File: config.mk
export PLATFORM = ihp-sg13g2
export DESIGN_NAME = ls_stream_sel_seq
export DESIGN_NICKNAME = d
export VERILOG_FILES = /design/src/rtl/ls_stream_sel_seq.sv
export SDC_FILE = /design/constraint.sdc
export NUM_CORES = 1
export LEC_CHECK = 0
export BUFFER_PORTS_ARGS = -buffer_cell sg13g2_buf_2
export CORE_UTILIZATION = 35
export CTS_CLUSTER_SIZE = 4
export DETAILED_ROUTE_END_ITERATION = 12
export PLACE_DENSITY_LB_ADDON = 0.15
export SLEW_MARGIN = 0
export SYNTH_ARGS = -nofsm -noshare
export SYNTH_HDL_FRONTEND = slang
export SYNTH_SLANG_ARGS = --single-unit
File: constraint.sdc
create_clock -name clk_i -period 1.7 [get_ports clk_i]
set_input_delay 0.17 -clock clk_i [delete_from_list [all_inputs] [get_ports clk_i]]
set_output_delay 0.17 -clock clk_i [all_outputs]
set_load 0.02 [all_outputs]
File: src/rtl/ls_stream_sel_seq.sv
// Sequenced load/store stream-select table: active/shadow context banks with a run/step/loop FSM.
// Optional LS_STREAM_SEL_CHECK_EN adds a sticky cfg_err_o for out-of-range writes and bad kernel lengths.
module ls_stream_sel_seq #(
  parameter int N_GROUPS = 4,
  parameter int N_BANKS  = 2,
  parameter int N_CTX    = 8,
  parameter int N_L_SRC  = 4,
  parameter int N_S_SRC  = 4,
  localparam int GW = (N_GROUPS > 1) ? $clog2(N_GROUPS) : 1,
  localparam int BW = (N_BANKS > 1) ? $clog2(N_BANKS) : 1,
  localparam int CW = $clog2(N_CTX),
  localparam int LW = (N_L_SRC > 1) ? $clog2(N_L_SRC) : 1,
  localparam int SW = (N_S_SRC > 1) ? $clog2(N_S_SRC) : 1
) (
  input  logic                         clk_i,
  input  logic                         rst_i,
  input  logic                         cfg_we_i,
  input  logic [GW-1:0]                cfg_grp_i,
  input  logic [BW-1:0]                cfg_bank_i,
  input  logic [CW-1:0]                cfg_ctx_i,
  input  logic [LW-1:0]                cfg_l_sel_i,
  input  logic [SW-1:0]                cfg_s_sel_i,
  input  logic [CW:0]                  len_i,
  input  logic                         loop_i,
  input  logic                         start_i,
  input  logic                         step_i,
  input  logic                         stop_i,
  input  logic                         swap_req_i,
  output logic                         swap_ack_o,
  output logic [N_GROUPS*N_BANKS*LW-1:0] l_stream_sel_o,
  output logic [N_GROUPS*N_BANKS*SW-1:0] s_stream_sel_o,
  output logic [CW-1:0]                ctx_o,
  output logic                         busy_o,
  output logic                         done_o
`ifdef LS_STREAM_SEL_CHECK_EN
  ,
  output logic                         cfg_err_o
`endif
);

  typedef enum logic {S_IDLE, S_RUN} state_e;

  state_e        state_q, state_d;
  logic [CW-1:0] ctx_q, ctx_d;
  logic [CW:0]   len_q, len_d;
  logic          loop_q, loop_d;
  logic          act_q, act_d;
  logic          pend_q, pend_d;
  logic          done_q, done_d;
  logic          ack_q, ack_d;
  logic          reload_q, reload_d;
  logic          upd;
  logic          do_swap;
  logic          wr_ok;
  logic [CW:0]   len_clamp;
  logic          at_last;

  always_comb begin
    len_clamp = len_i;
    if (len_i == '0)
      len_clamp = (CW+1)'(1);
    else if (32'(len_i) > N_CTX)
      len_clamp = (CW+1)'(N_CTX);
  end

  assign at_last = ({1'b0, ctx_q} == (len_q - (CW+1)'(1)));

  // upd reloads the output registers from {act_d, ctx_d}; reload_q refreshes them one
  // cycle after a swap so a write landing on the swap edge is also picked up.
  always_comb begin
    state_d  = state_q;
    ctx_d    = ctx_q;
    len_d    = len_q;
    loop_d   = loop_q;
    act_d    = act_q;
    pend_d   = pend_q;
    done_d   = 1'b0;
    ack_d    = 1'b0;
    reload_d = 1'b0;
    upd      = reload_q;
    do_swap  = 1'b0;
    case (state_q)
      S_IDLE: begin
        do_swap = swap_req_i;
        if (start_i) begin
          state_d = S_RUN;
          ctx_d   = '0;
          len_d   = len_clamp;
          loop_d  = loop_i;
          upd     = 1'b1;
        end
      end
      S_RUN: begin
        if (swap_req_i)
          pend_d = 1'b1;
        if (stop_i) begin
          state_d = S_IDLE;
          ctx_d   = '0;
          do_swap = pend_q | swap_req_i;
        end else if (step_i) begin
          if (!at_last) begin
            ctx_d = ctx_q + (CW)'(1);
            upd   = 1'b1;
          end else if (loop_q) begin
            ctx_d = '0;
            upd   = 1'b1;
          end else begin
            state_d = S_IDLE;
            ctx_d   = '0;
            done_d  = 1'b1;
            do_swap = pend_q | swap_req_i;
          end
        end
      end
      default: state_d = S_IDLE;
    endcase
    if (do_swap) begin
      act_d    = ~act_q;
      pend_d   = 1'b0;
      ack_d    = 1'b1;
      reload_d = 1'b1;
    end
  end

  always_ff @(posedge clk_i) begin
    if (rst_i) begin
      state_q  <= S_IDLE;
      ctx_q    <= '0;
      len_q    <= '0;
      loop_q   <= 1'b0;
      act_q    <= 1'b0;
      pend_q   <= 1'b0;
      done_q   <= 1'b0;
      ack_q    <= 1'b0;
      reload_q <= 1'b0;
    end else begin
      state_q  <= state_d;
      ctx_q    <= ctx_d;
      len_q    <= len_d;
      loop_q   <= loop_d;
      act_q    <= act_d;
      pend_q   <= pend_d;
      done_q   <= done_d;
      ack_q    <= ack_d;
      reload_q <= reload_d;
    end
  end

`ifdef LS_STREAM_SEL_CHECK_EN
  logic err_q;
  logic bad_len;

  assign wr_ok   = (32'(cfg_l_sel_i) < N_L_SRC) && (32'(cfg_s_sel_i) < N_S_SRC);
  assign bad_len = (len_i == '0) || (32'(len_i) > N_CTX);

  always_ff @(posedge clk_i) begin
    if (rst_i)
      err_q <= 1'b0;
    else if ((cfg_we_i && !wr_ok) || (state_q == S_IDLE && start_i && bad_len))
      err_q <= 1'b1;
  end

  assign cfg_err_o = err_q;
`else
  assign wr_ok = 1'b1;
`endif

  // One table per (group, bank): two context banks, written only on the shadow side.
  for (genvar gi = 0; gi < N_GROUPS; gi++) begin : g_grp
    for (genvar bi = 0; bi < N_BANKS; bi++) begin : g_bank
      localparam int IDX = gi * N_BANKS + bi;
      logic [LW-1:0] l_mem_q [2][N_CTX];
      logic [SW-1:0] s_mem_q [2][N_CTX];
      logic [LW-1:0] l_out_q;
      logic [SW-1:0] s_out_q;
      logic          hit;

      assign hit = cfg_we_i && wr_ok && (cfg_grp_i == GW'(gi)) && (cfg_bank_i == BW'(bi))
                   && (32'(cfg_ctx_i) < N_CTX);

      always_ff @(posedge clk_i) begin
        if (rst_i) begin
          for (int k = 0; k < N_CTX; k++) begin
            l_mem_q[0][k] <= '0;
            l_mem_q[1][k] <= '0;
            s_mem_q[0][k] <= '0;
            s_mem_q[1][k] <= '0;
          end
          l_out_q <= '0;
          s_out_q <= '0;
        end else begin
          if (hit) begin
            l_mem_q[~act_q][cfg_ctx_i] <= cfg_l_sel_i;
            s_mem_q[~act_q][cfg_ctx_i] <= cfg_s_sel_i;
          end
          if (upd) begin
            l_out_q <= l_mem_q[act_d][ctx_d];
            s_out_q <= s_mem_q[act_d][ctx_d];
          end
        end
      end

      assign l_stream_sel_o[IDX*LW +: LW] = l_out_q;
      assign s_stream_sel_o[IDX*SW +: SW] = s_out_q;
    end
  end

  assign swap_ack_o = ack_q;
  assign ctx_o      = ctx_q;
  assign busy_o     = (state_q == S_RUN);
  assign done_o     = done_q;

endmodule

==> results_tabular.tex, run 1 <==
\begin{tabular}{lr}
\hline
Metric & Value \\
\hline
\multicolumn{2}{l}{\textbf{Run status}} \\
\quad Run status & complete, but fails checks \\
\quad Violated checks & fanout limit, setup timing \\
\multicolumn{2}{l}{\textbf{Power and ir drop}} \\
\quad Leakage power summed over all cells & 5510 nW \\
\quad Max IR drop VDD & between 30 and 40 mV \\
\quad Power per unit of standard cell area & approximately 600 nW/um2 \\
\quad Power after layout & 0.0431 W \\
\multicolumn{2}{l}{\textbf{Clock network}} \\
\quad CTS H-tree lvls & 5 \\
\quad Sink count of the clock tree & 557 \\
\quad CTS tree & done \\
\quad Maximum buffer depth of the clock tree & 4 \\
\quad Clock root buffer master & buf\_16 \\
\quad CTS buffer count & between 150 and 200 \\
\quad Clock network latency to the later pin of the worst-skew pair & 410 ps \\
\quad Clk slew on worst S/H paths & 20 ps \\
\multicolumn{2}{l}{\textbf{Critical path}} \\
\quad Worst path most repeated cell & xor2\_1 \\
\quad Slowest cell on the critical path & a221oi\_1 \\
\quad Worst setup EP type & flip-flop \\
\quad Critical path depth & 12 \\
\quad Bufs and invs on worst path & 3 \\
\quad Worst path required time & between 1500 and 2000 ps \\
\quad Worst-path fanout max & 4 \\
\quad Type of origin of the critical path & flip-flop \\
\quad WS Path Type & reg -> reg \\
\quad Kind of cell with the highest combined delay on the critical path & multiplexers \\
\quad Crit path cell chain & xor2\_1, mux2\_2, and4\_1, a22oi\_1, buf\_2, xor2\_1, buf\_8, buf\_16, mux2\_1, a221oi\_1, and3\_1, nor3\_2 \\
\quad Arrival time worst endpoint & 2180 ps \\
\quad Maximum cell stage delay along the critical path & 250 ps \\
\quad Count of cells along the worst register-to-register path & 12 \\
\multicolumn{2}{l}{\textbf{Synthesis}} \\
\quad Main synth FF type & dfrbpq\_1 \\
\quad Synth warnings & 1 \\
\quad Top cells by count, synth & 557 x dfrbpq\_1, 367 x nand2\_1, 319 x mux2\_1 \\
\quad Mean area per synthesized cell & 19.1 um2 \\
\quad Synthesized netlist cell count & 2757 \\
\quad Most common cell in the netlist & dfrbpq\_1 \\
\quad \#FFs+latches synth & 557 \\
\quad Number of library cell types mapped by synthesis & 36 \\
\quad Dominant cell type by area after synthesis & dfrbpq\_1 \\
\quad Cells taking the most area after synthesis & dfrbpq\_1 52\%, mux2\_1 11\%, mux4\_1 7.1\% \\
\quad Area share of the largest cell type after synthesis & 0.518 \\
\quad Seq/Total Area, Yosys & 0.518 \\
\quad Post-synth design cell area & 52700 um2 \\
\multicolumn{2}{l}{\textbf{STA}} \\
\quad Total count of hold-check failures in the final report & 0 \\
\quad Period utilization & 1.12 \\
\quad Max Clk Rate & between 500 and 600 MHz \\
\quad Slew @ Worst Pin & just under 400 ps \\
\quad Worst rel slew slack & 0.844 \\
\quad Max-fanout violation count & 1 \\
\quad Final Setup Violations & 32 \\
\quad Worst setup skew after layout & between 15 and 20 ps \\
\quad Final max-slew violation count & 0 \\
\quad Period minus WS final & 1910 ps \\
\quad Smallest setup slack after layout & -205 ps \\
\quad RSZ-0062 raised after global routing & yes \\
\multicolumn{2}{l}{\textbf{Layout}} \\
\quad Synth-to-Final Area Change & 32.5\% \\
\quad Nets@finish & 3821 \\
\quad Cell Count, Final, Fillers Out & 3815 \\
\quad Total non-filler cell area in the finished layout & 69800 um2 \\
\quad Fraction of final layout cells sized beyond drive strength 1 & 0.125 \\
\quad Number of diodes added for antenna fixing & 0 \\
\multicolumn{2}{l}{\textbf{Global route}} \\
\quad First-pass GRT wire length & 182000 um \\
\quad Pin count of the biggest net entering global routing & 17 \\
\quad Total global-route track usage & 0.0891 \\
\quad Via count of the first global-routing pass & 23300 \\
\quad Final global-route overflow total & 0 \\
\quad Antenna violations before repair & 1 \\
\multicolumn{2}{l}{\textbf{Floorplanning}} \\
\quad Number of primary I/O pins & 60 \\
\quad Effective utilization at floorplan & 0.353 \\
\quad Number of well taps & 0 \\
\quad Height of the die & about 420 um \\
\quad Placeable core region & 149000 um2 \\
\quad Die outline width & about 420 um \\
\quad Die area & 179000 um2 \\
\quad Number of cell rows & a little over 100 \\
\multicolumn{2}{l}{\textbf{Route}} \\
\quad Initial DRT Pass Iterations & 5 \\
\quad First DRT Iteration DRCs & 964 \\
\quad Routed via count divided by cell count & 5.69 \\
\quad Drc violations & 0 \\
\quad Routed wire length per instance & 32.2 um \\
\quad Total via count in the routed design & 21700 \\
\quad Sum of routed wire length over all layers & 123000 um \\
\quad Count of nets left with antenna violations after detail routing & 0 \\
\multicolumn{2}{l}{\textbf{Placed design}} \\
\quad Weighted congestion at the end of routability-driven global placement & 0.469 \\
\quad HPWL after detailed placement & approximately 93000 um \\
\quad DP Cell Count & 3552 \\
\quad Dpl cell area & 59100 um2 \\
\quad I/O Buffers & between 50 and 60 \\
\multicolumn{2}{l}{\textbf{Worst hold path}} \\
\quad Number of instances on the worst hold path & 4 \\
\quad Worst min-delay path category & in -> reg \\
\multicolumn{2}{l}{\textbf{Job}} \\
\quad Number of max-cap violations & 0 \\
\hline
\end{tabular}
[layer usage]
| layer | vias to the layer above | track usage | routed length [um] |
|---|---|---|---|
| Metal4 | 5 | 0.000419 | 1690 |
| Metal1 | 11400 | - | - |
| Metal5 | - | 0 | 22 |
| Metal3 | 225 | 0.159 | 60100 |
| Metal2 | 10000 | 0.199 | 61100 |
[area by class of cell]
type | instances | area [um2]
multi-input combinational | 1897 | 22600
fill | 8470 | 79500
clock buffer | 205 | 9150
tie | 557 | 4040
sequential | 557 | 27300
timing repair buffer | 592 | 6660
clock inverter | 2 | 12.7
inverter | 5 | 32.7
[power breakdown]
group	switching, W	internal, W
Combinational	0.00104	0.00105
Sequential	0.0000481	0.0179
Clock	0.00595	0.0172
[cells in the final DEF (no fill, tap or decap), drive strengths merged]
master       count
mux2           320
and4             1
nand3b           4
tiehi          557
nand4            3
a22oi           55
nand2          369
nand3           18
a21o             2
nor2b          270
and2             8
xnor2            2
dfrbpq         557
buf            791
nand2b         272
inv              7
and3            17
a221oi          18
xor2             4
nor3            21
mux4            98
nor2           122
o21ai          268
nor4             9
a21oi           12
or2              4
dlygate4sd3      6
[final timing paths]
path | start | to | slack (ps)
max | len_q[1] | g_grp[1].g_bank[0].l_out_q[0] | -210
min | stop_i | pend_q | 90
max reg2reg | len_q[1] | g_grp[1].g_bank[0].l_out_q[0] | -210
min reg2reg | g_grp[0].g_bank[1].l_mem_q[1][11] | g_grp[0].g_bank[1].l_mem_q[1][11] | 290
[logic make-up (layout without fill, tap and decap cells)]
| logic type | count (synthesis) | after routing | synth area share |
|---|---|---|---|
| mux | 418 | 418 | 0.181 |
| flops | 557 | 557 | 0.518 |
| buf+inv | 302 | 804 | 0.0546 |
| simple gates | 1118 | 1118 | 0.180 |
| compound gates | 355 | 355 | 0.0650 |
| xor+xnor | 6 | 6 | 0.00165 |
| other cells | 1 | 557 | 0.000138 |
[sequential cells by signal, indices dropped and copies added (netlist names), 3 cells and up]
register and count:
g_grp.g_bank.l_out_q 16, len_q 4, ctx_o 3, g_grp.g_bank.s_mem_q 256, g_grp.g_bank.s_out_q 16, g_grp.g_bank.l_mem_q 256
[repair_timing]
| item | in CTS | in global routing |
|---|---|---|
| hold endpoints to repair | 6 | 0 |
| endpoints found under the setup margin | 32 | 32 |
| resized for setup | 69 | 50 |
| hold buffers | 6 | 0 |
| setup buffers | 36 | 21 |
| gates cloned | 0 | 0 |
| pin swaps | 46 | 50 |
[worst register-to-register path: cells and delay by family (launching register included)]
kind	cells	stage delay, ps
mux	2	380
compound gates	2	320
buf+inv	3	310
flops	1	180
simple gates	3	300
xor+xnor	2	280
[metrics by stage]
| step | TNS (ps) | util | hold slack, ps | setup slack, ps |
|---|---|---|---|---|
| after floorplan | -1500 | - | 266 | -119 |
| after global placement | -9950 | 0.396 | 289 | -366 |
| after detailed placement | -10210 | 0.396 | 289 | -414 |
| after CTS | -5700 | 0.463 | 9.43 | -261 |
| after global routing | -7710 | 0.468 | 33.2 | -302 |
| final | -4370 | 0.468 | 87.8 | -205 |
Note: power is estimated with default switching activity, not from simulation.
==> run 2: changes to the inputs <==
--- a/config.mk
+++ b/config.mk
@@ -10,6 +10,7 @@
 export CTS_CLUSTER_SIZE = 4
 export DETAILED_ROUTE_END_ITERATION = 12
 export PLACE_DENSITY_LB_ADDON = 0.15
+export RECOVER_POWER = 100
 export SLEW_MARGIN = 0
 export SYNTH_ARGS = -nofsm -noshare
 export SYNTH_HDL_FRONTEND = slang
==> results_tabular.tex, run 2 (synthesis results as in run 1) <==
\begin{tabular}{lr}
\hline
Metric & Value \\
\hline
\multicolumn{2}{l}{\textbf{Critical path}} \\
\quad Kind of cell with the highest combined delay on the critical path & multiplexers \\
\quad Type of origin of the critical path & flip-flop \\
\quad Worst R2R End & g\_grp[1].g\_bank[0].l\_out\_q[0] \\
\quad Worst path most repeated cell & xor2\_1 \\
\quad Crit path cell chain & xor2\_1, mux2\_2, and4\_1, a22oi\_1, buf\_2, xor2\_1, buf\_8, buf\_16, mux2\_1, a221oi\_1, and3\_1, nor3\_2 \\
\quad Maximum cell stage delay along the critical path & 260 ps (about the same) \\
\quad Worst path required time & 1970 ps (about the same) \\
\quad Critical path depth & 12 (unchanged) \\
\quad Bufs and invs on worst path & 3 (unchanged) \\
\quad WS Path Type & reg -> reg \\
\quad Worst setup EP type & flip-flop \\
\quad Beginning of the worst register-to-register path & len\_q[1] \\
\quad Count of cells along the worst register-to-register path & 12 (unchanged) \\
\quad Slowest cell on the critical path & a221oi\_1 \\
\quad Arrival time worst endpoint & 2180 ps (about the same) \\
\quad Setup slack, reg-to-reg & -210 ps (about the same) \\
\quad Capture point of the worst path & g\_grp[1].g\_bank[0].l\_out\_q[0] \\
\quad Worst-path fanout max & 4 (unchanged) \\
\quad Critical path startpoint & len\_q[1] \\
\multicolumn{2}{l}{\textbf{Floorplanning}} \\
\quad Height of the die & 423 um (unchanged) \\
\quad Placeable core region & 149000 um2 (unchanged) \\
\quad Number of cell rows & 102 (unchanged) \\
\quad Number of well taps & 0 (unchanged) \\
\quad Die area & 179000 um2 (unchanged) \\
\quad Die outline width & 423 um (unchanged) \\
\quad Effective utilization at floorplan & 0.353 (unchanged) \\
\quad Number of primary I/O pins & 60 (unchanged) \\
\multicolumn{2}{l}{\textbf{Global route}} \\
\quad First-pass GRT wire length & 182000 um (unchanged) \\
\quad Via count of the first global-routing pass & 23300 (unchanged) \\
\quad Total global-route track usage & 0.0891 (unchanged) \\
\quad Pin count of the biggest net entering global routing & 17 (unchanged) \\
\quad Antenna violations before repair & 1 (unchanged) \\
\quad Final global-route overflow total & 0 (unchanged) \\
\multicolumn{2}{l}{\textbf{STA}} \\
\quad Final Setup Violations & 32 (unchanged) \\
\quad Max Clk Rate & 524 MHz (-0.10\%) \\
\quad Period minus WS final & 1910 ps (+1.98 ps) \\
\quad Total count of hold-check failures in the final report & 0 (unchanged) \\
\quad Final max-slew violation count & 0 (unchanged) \\
\quad Worst rel slew slack & 0.833 (-0.0106) \\
\quad Setup total negative slack & -4350 ps (+16.2 ps) \\
\quad Slew @ Worst Pin & 418 ps (+26.6 ps) \\
\quad RSZ-0062 raised after global routing & yes \\
\quad Smallest setup slack after layout & -207 ps (-1.98 ps) \\
\quad Max-fanout violation count & 1 (unchanged) \\
\quad Worst setup skew after layout & 15.5 ps (+0.0412 ps) \\
\quad Period utilization & 1.12 (+0.00116) \\
\multicolumn{2}{l}{\textbf{Worst hold path}} \\
\quad Worst min-delay path category & in -> reg \\
\quad Hold wc startpoint & stop\_i \\
\multicolumn{2}{l}{\textbf{Route}} \\
\quad Count of nets left with antenna violations after detail routing & 0 (unchanged) \\
\quad First DRT Iteration DRCs & 912 (-5.4\%) \\
\quad Drc violations & 0 (unchanged) \\
\quad Routed via count divided by cell count & 5.70 (+0.19\%) \\
\quad Initial DRT Pass Iterations & 5 (unchanged) \\
\quad Sum of routed wire length over all layers & 123000 um (+0.10\%) \\
\quad Total via count in the routed design & 21700 (+0.19\%) \\
\quad Routed wire length per instance & 32.3 um (+0.10\%) \\
\multicolumn{2}{l}{\textbf{Layout}} \\
\quad Nets@finish & 3821 (unchanged) \\
\quad Share of the core filled with cells & 0.467 (-0.000559) \\
\quad Leading cell types in the layout, fill and taps excluded & 557 x tiehi, 551 x dfrbpq\_1, 407 x buf\_1 \\
\quad Commonest non-fill, non-tap cell in the layout & tiehi \\
\quad Biggest regs & g\_grp.g\_bank.l\_mem\_q x256, g\_grp.g\_bank.s\_mem\_q x256 \\
\quad Fraction of final layout cells sized beyond drive strength 1 & 0.113 (-0.0118) \\
\quad Synth-to-Final Area Change & 32.4\% \\
\quad Number of diodes added for antenna fixing & 0 (unchanged) \\
\multicolumn{2}{l}{\textbf{Power and ir drop}} \\
\quad Power per unit of standard cell area & 618 nW/um2 (+0.11\%) \\
\quad Max IR drop VDD & 35.8 mV (-0.10\%) \\
\quad Leakage power summed over all cells & 5510 nW (about the same) \\
\multicolumn{2}{l}{\textbf{Placed design}} \\
\quad Worst slack, placed & -414 ps (unchanged) \\
\quad I/O Buffers & 59 (unchanged) \\
\quad HPWL after detailed placement & 93200 um (unchanged) \\
\quad Weighted congestion at the end of routability-driven global placement & 0.469 (unchanged) \\
\multicolumn{2}{l}{\textbf{Job}} \\
\quad Number of max-cap violations & 0 (unchanged) \\
\multicolumn{2}{l}{\textbf{Run status}} \\
\quad Violated checks & fanout limit, setup timing \\
\quad Run status & complete, but fails checks \\
\multicolumn{2}{l}{\textbf{Clock network}} \\
\quad CTS H-tree lvls & 5 (unchanged) \\
\quad Clk slew on worst S/H paths & 20 ps (about the same) \\
\quad Sink count of the clock tree & 557 (unchanged) \\
\quad CTS buffer count & 189 (unchanged) \\
\quad Maximum buffer depth of the clock tree & 4 (unchanged) \\
\quad CTS tree & done \\
\quad Clock root buffer master & buf\_16 \\
\quad Clock network latency to the later pin of the worst-skew pair & 410 ps (about the same) \\
\hline
\end{tabular}
==> run 2: cell count changes in the layout (fill, tap and decap cells not counted) <==
cell / previous run / this run
buf_1: 363 / 407
buf_2: 113 / 69
nor2b_1: 266 / 267
nor2b_2: 4 / 3
==> run 2: stage by stage <==
step	power, W	cells	hold WS [ps]	area, um2
after global placement	0.0198	3552	289	59100
final	0.0431	3815	85.9	69700
after CTS	0.0431	3795	9.43	69200
after detailed placement	0.0198	3552	289	59100
after global routing	0.0441	3815	33.2	69700
after floorplan	0.0193	3313	266	56900
==> run 2: power by group <==
| part | switching, W | internal (W) | total [W] |
|---|---|---|---|
| Clock | 0.00596 | 0.0172 | 0.0231 |
| Combinational | 0.00104 | 0.00104 | 0.00208 |
| Sequential | 0.0000470 | 0.0179 | 0.0179 |
| Total | 0.00704 | 0.0361 | 0.0431 |
==> run 2: timing repair <==
action / CTS / global route
pin swaps: 46 / 50
resized for setup: 69 / 50
endpoints found under the setup margin: 32 / 32
setup buffers: 36 / 21
hold buffers: 6 / 0
endpoints found under the hold margin: 6 / 0
==> run 2: worst register-to-register path: cells and delay by family, from the launching register on <==
kind	cells	stage delay [ps]
simple gates	3	300
buf+inv	3	300
flops	1	180
xor+xnor	2	280
mux	2	380
compound gates	2	330
==> run 2: layout make-up <==
class | count | area (um2)
Clock buffer | 205 | 9150
Clock inverter | 2 | 12.7
Multi-Input combinational cell | 1897 | 22600
Timing Repair Buffer | 592 | 6580
Sequential cell | 557 | 27300
Tie cell | 557 | 4040
Fill cell | 8485 | 79600
Inverter | 5 | 32.7
==> run 2: routing by layer <==
layer,part of all wire,global-route usage,up-vias,routed length (um)
Metal1,-,-,11400,-
Metal2,0.50,0.199,10100,61500
Metal3,0.49,0.159,220,60200
Metal4,0.011,0.000419,5,1390
Metal5,0.00018,0,-,22
==> run 2: worst min-delay path by stage <==
stage	endpoint	cells after the start	slack (ps)
2_1_floorplan	done_o	1	270
3_3_place_gp	g_grp[2].g_bank[1].l_mem_q[1][6]	2	290
3_5_place_dp	g_grp[3].g_bank[1].s_mem_q[0][11]	2	290
4_1_cts	pend_q	4	9
5_1_grt	pend_q	4	30
6_report	pend_q	4	90
==> run 3: changes to the inputs <==
==> constraint.sdc (replaced) <==
create_clock -name clk_i -period 2.45 [get_ports clk_i]
set_input_delay 0.245 -clock clk_i [delete_from_list [all_inputs] [get_ports clk_i]]
set_output_delay 0.245 -clock clk_i [all_outputs]
set_load 0.02 [all_outputs]
==> results_tabular.tex, run 3 (synthesis results as in run 1) <==
\begin{tabular}{lr}
\hline
Metric & Value \\
\hline
\multicolumn{2}{l}{\textbf{STA}} \\
\quad Final Setup Violations & 0 (-100\%) \\
\quad Max-fanout violation count & 1 (unchanged) \\
\quad Setup total negative slack & 0 ps (+4350 ps) \\
\quad Period utilization & 0.935 (-0.187) \\
\quad Final max-slew violation count & 0 (unchanged) \\
\quad Total count of hold-check failures in the final report & 0 (unchanged) \\
\quad Worst setup skew after layout & 12.9 ps (-2.66 ps) \\
\quad RSZ-0062 raised after global routing & no \\
\quad Max Clk Rate & 437 MHz (-17\%) \\
\quad Slew @ Worst Pin & 504 ps (+86.2 ps) \\
\quad Worst rel slew slack & 0.799 (-0.0344) \\
\quad Period minus WS final & 2290 ps (+382 ps) \\
\multicolumn{2}{l}{\textbf{Global route}} \\
\quad Final global-route overflow total & 0 (unchanged) \\
\quad First-pass GRT wire length & 176000 um (-2.9\%) \\
\quad Total global-route track usage & 0.0872 (-0.00190) \\
\quad Via count of the first global-routing pass & 22300 (-4.1\%) \\
\quad Pin count of the biggest net entering global routing & 17 (unchanged) \\
\quad Antenna violations before repair & 0 (-1) \\
\multicolumn{2}{l}{\textbf{Placed design}} \\
\quad I/O Buffers & 59 (unchanged) \\
\quad HPWL after detailed placement & 91700 um (-1.7\%) \\
\quad DP Cell Count & 3380 (-4.8\%) \\
\quad Weighted congestion at the end of routability-driven global placement & 0.478 (+1.9\%) \\
\multicolumn{2}{l}{\textbf{Route}} \\
\quad Initial DRT Pass Iterations & 5 (unchanged) \\
\quad Count of nets left with antenna violations after detail routing & 0 (unchanged) \\
\quad First DRT Iteration DRCs & 1008 (+11\%) \\
\quad Routed via count divided by cell count & 5.85 (+2.7\%) \\
\quad Routed wire length per instance & 33.6 um (+4.1\%) \\
\quad Drc violations & 0 (unchanged) \\
\quad Sum of routed wire length over all layers & 121000 um (-2.0\%) \\
\quad Total via count in the routed design & 21000 (-3.3\%) \\
\multicolumn{2}{l}{\textbf{Power and ir drop}} \\
\quad Net Sw Frac & 0.163 (+0.000191) \\
\quad Reg power frac & 0.420 (+0.004) \\
\quad Power per unit of standard cell area & 448 nW/um2 (-28\%) \\
\quad Net load switching power & 0.00484 W (-31\%) \\
\quad Combinational power share & 0.038 (-0.010) \\
\quad Leakage power summed over all cells & 5650 nW (+2.5\%) \\
\quad Max IR drop VDD & 10.5 mV (-71\%) \\
\quad Proportion of power drawn by the clock network & 0.542 (+0.006) \\
\quad Cell Int Power & 0.0248 W (-31\%) \\
\multicolumn{2}{l}{\textbf{Floorplanning}} \\
\quad Effective utilization at floorplan & 0.353 (unchanged) \\
\quad Die outline width & 423 um (unchanged) \\
\quad Number of cell rows & 102 (unchanged) \\
\quad Number of well taps & 0 (unchanged) \\
\quad Placeable core region & 149000 um2 (unchanged) \\
\quad Die area & 179000 um2 (unchanged) \\
\quad Number of primary I/O pins & 60 (unchanged) \\
\quad Height of the die & 423 um (unchanged) \\
\multicolumn{2}{l}{\textbf{Clock network}} \\
\quad Maximum buffer depth of the clock tree & 4 (unchanged) \\
\quad Clock network latency to the later pin of the worst-skew pair & 400 ps (about the same) \\
\quad Number of gates resized after cts & 0 (-100\%) \\
\quad Clk slew on worst S/H paths & 20 ps (about the same) \\
\quad CTS buffer count & 189 (unchanged) \\
\quad CTS H-tree lvls & 5 (unchanged) \\
\quad Clock root buffer master & buf\_16 \\
\quad Sink count of the clock tree & 557 (unchanged) \\
\quad CTS tree & done \\
\multicolumn{2}{l}{\textbf{Critical path}} \\
\quad Setup slack, reg-to-reg & 160 ps (+370 ps) \\
\quad Count of cells along the worst register-to-register path & 10 (-2) \\
\quad Worst R2R End & g\_grp[1].g\_bank[1].l\_out\_q[1] \\
\quad Critical path startpoint & ctx\_o[0] \\
\quad WS Path Type & reg -> reg \\
\quad Worst-path fanout max & 8 (+4) \\
\quad Type of origin of the critical path & flip-flop \\
\quad Beginning of the worst register-to-register path & ctx\_o[0] \\
\quad Worst path required time & 2720 ps (+750 ps) \\
\quad Arrival time worst endpoint & 2560 ps (+380 ps) \\
\quad Worst setup EP type & flip-flop \\
\multicolumn{2}{l}{\textbf{Layout}} \\
\quad Biggest regs & g\_grp.g\_bank.l\_mem\_q x256, g\_grp.g\_bank.s\_mem\_q x256 \\
\quad Cell Count, Final, Fillers Out & 3594 (-5.8\%) \\
\quad Nets@finish & 3604 (-5.7\%) \\
\quad Fraction of final layout cells sized beyond drive strength 1 & 0.0810 (-0.0323) \\
\quad Synth-to-Final Area Change & 25.5\% \\
\quad Leading cell types in the layout, fill and taps excluded & 557 x dfrbpq\_1, 557 x tiehi, 368 x nand2\_1 \\
\quad Number of diodes added for antenna fixing & 0 (unchanged) \\
\multicolumn{2}{l}{\textbf{Worst hold path}} \\
\quad Number of instances on the worst hold path & 3 (-1) \\
\quad Worst min-delay path category & in -> reg \\
\quad Worst Hold Endpoint & pend\_q \\
\quad Hold wc startpoint & stop\_i \\
\multicolumn{2}{l}{\textbf{Job}} \\
\quad Number of max-cap violations & 0 (unchanged) \\
\multicolumn{2}{l}{\textbf{Run status}} \\
\quad Run status & complete, but fails checks \\
\quad Violated checks & fanout limit \\
\hline
\end{tabular}
-- run 3: routing by layer --
metal	vias to the layer above	GRT usage	routed length, um
Metal5	-	0	3
Metal3	294	0.153	58000
Metal4	2	0.00102	2160
Metal2	9702	0.198	60500
Metal1	11000	-	-
-- run 3: critical path, stage by stage (launching register included) --
cell	delay [ps]
dfrbpq_1	240
nor2b_1	130
mux2_1	160
nand3_1	100
o21ai_1	370
buf_1	270
buf_8	150
buf_2	140
mux2_1	220
a22oi_1	230
nand3_1	130
-- run 3: how the worst max path moves through the flow --
stage / depth (start not counted) / endpoint / slack [ps]
after floorplan: 13 / g_grp[2].g_bank[0].l_out_q[0] / 560
after global routing: 12 / g_grp[0].g_bank[0].l_out_q[1] / 9
after CTS: 11 / g_grp[0].g_bank[1].l_out_q[1] / 110
final: 10 / g_grp[1].g_bank[1].l_out_q[1] / 160
after global placement: 11 / g_grp[0].g_bank[1].l_out_q[1] / 100
after detailed placement: 11 / g_grp[0].g_bank[1].l_out_q[1] / 140
-- run 3: timing repair --
item,4_1_cts,5_1_grt
hold buffers,6,0
hold endpoints to repair,6,0
setup buffers,0,5
endpoints found under the setup margin,0,5
-- run 3: final cells by class --
type | instances | area (um2)
fillers | 8698 | 83200
flip-flops and latches | 557 | 27300
multi-input cells | 1897 | 22500
clock buffers | 201 | 9120
tie cells | 557 | 4040
repair buffers | 375 | 3170
inverters | 5 | 32.7
clock inverters | 2 | 12.7
-- run 3: metrics by stage --
step                hold slack (ps)  power [W]  utilization  setup WS [ps]  cell area, um2
finish                         81.6     0.0296        0.443            160           66100
global route                   16.4     0.0303        0.443           9.42           66100
CTS                            3.44     0.0297        0.443            111           66200
detailed placement              290     0.0136        0.382            141           57000
global placement                288     0.0136        0.382            102           57000
floorplan                       266     0.0134            -            564           56700
-- run 3: power groups by stage --
stage,Combinational (W),Sequential (W),Clock (W)
CTS,0.00113,0.0124,0.0161
detailed placement,0.00112,0.0125,0
global placement,0.00111,0.0125,0
global route,0.00123,0.0124,0.0166
floorplan,0.000837,0.0125,0
finish,0.00113,0.0124,0.0160
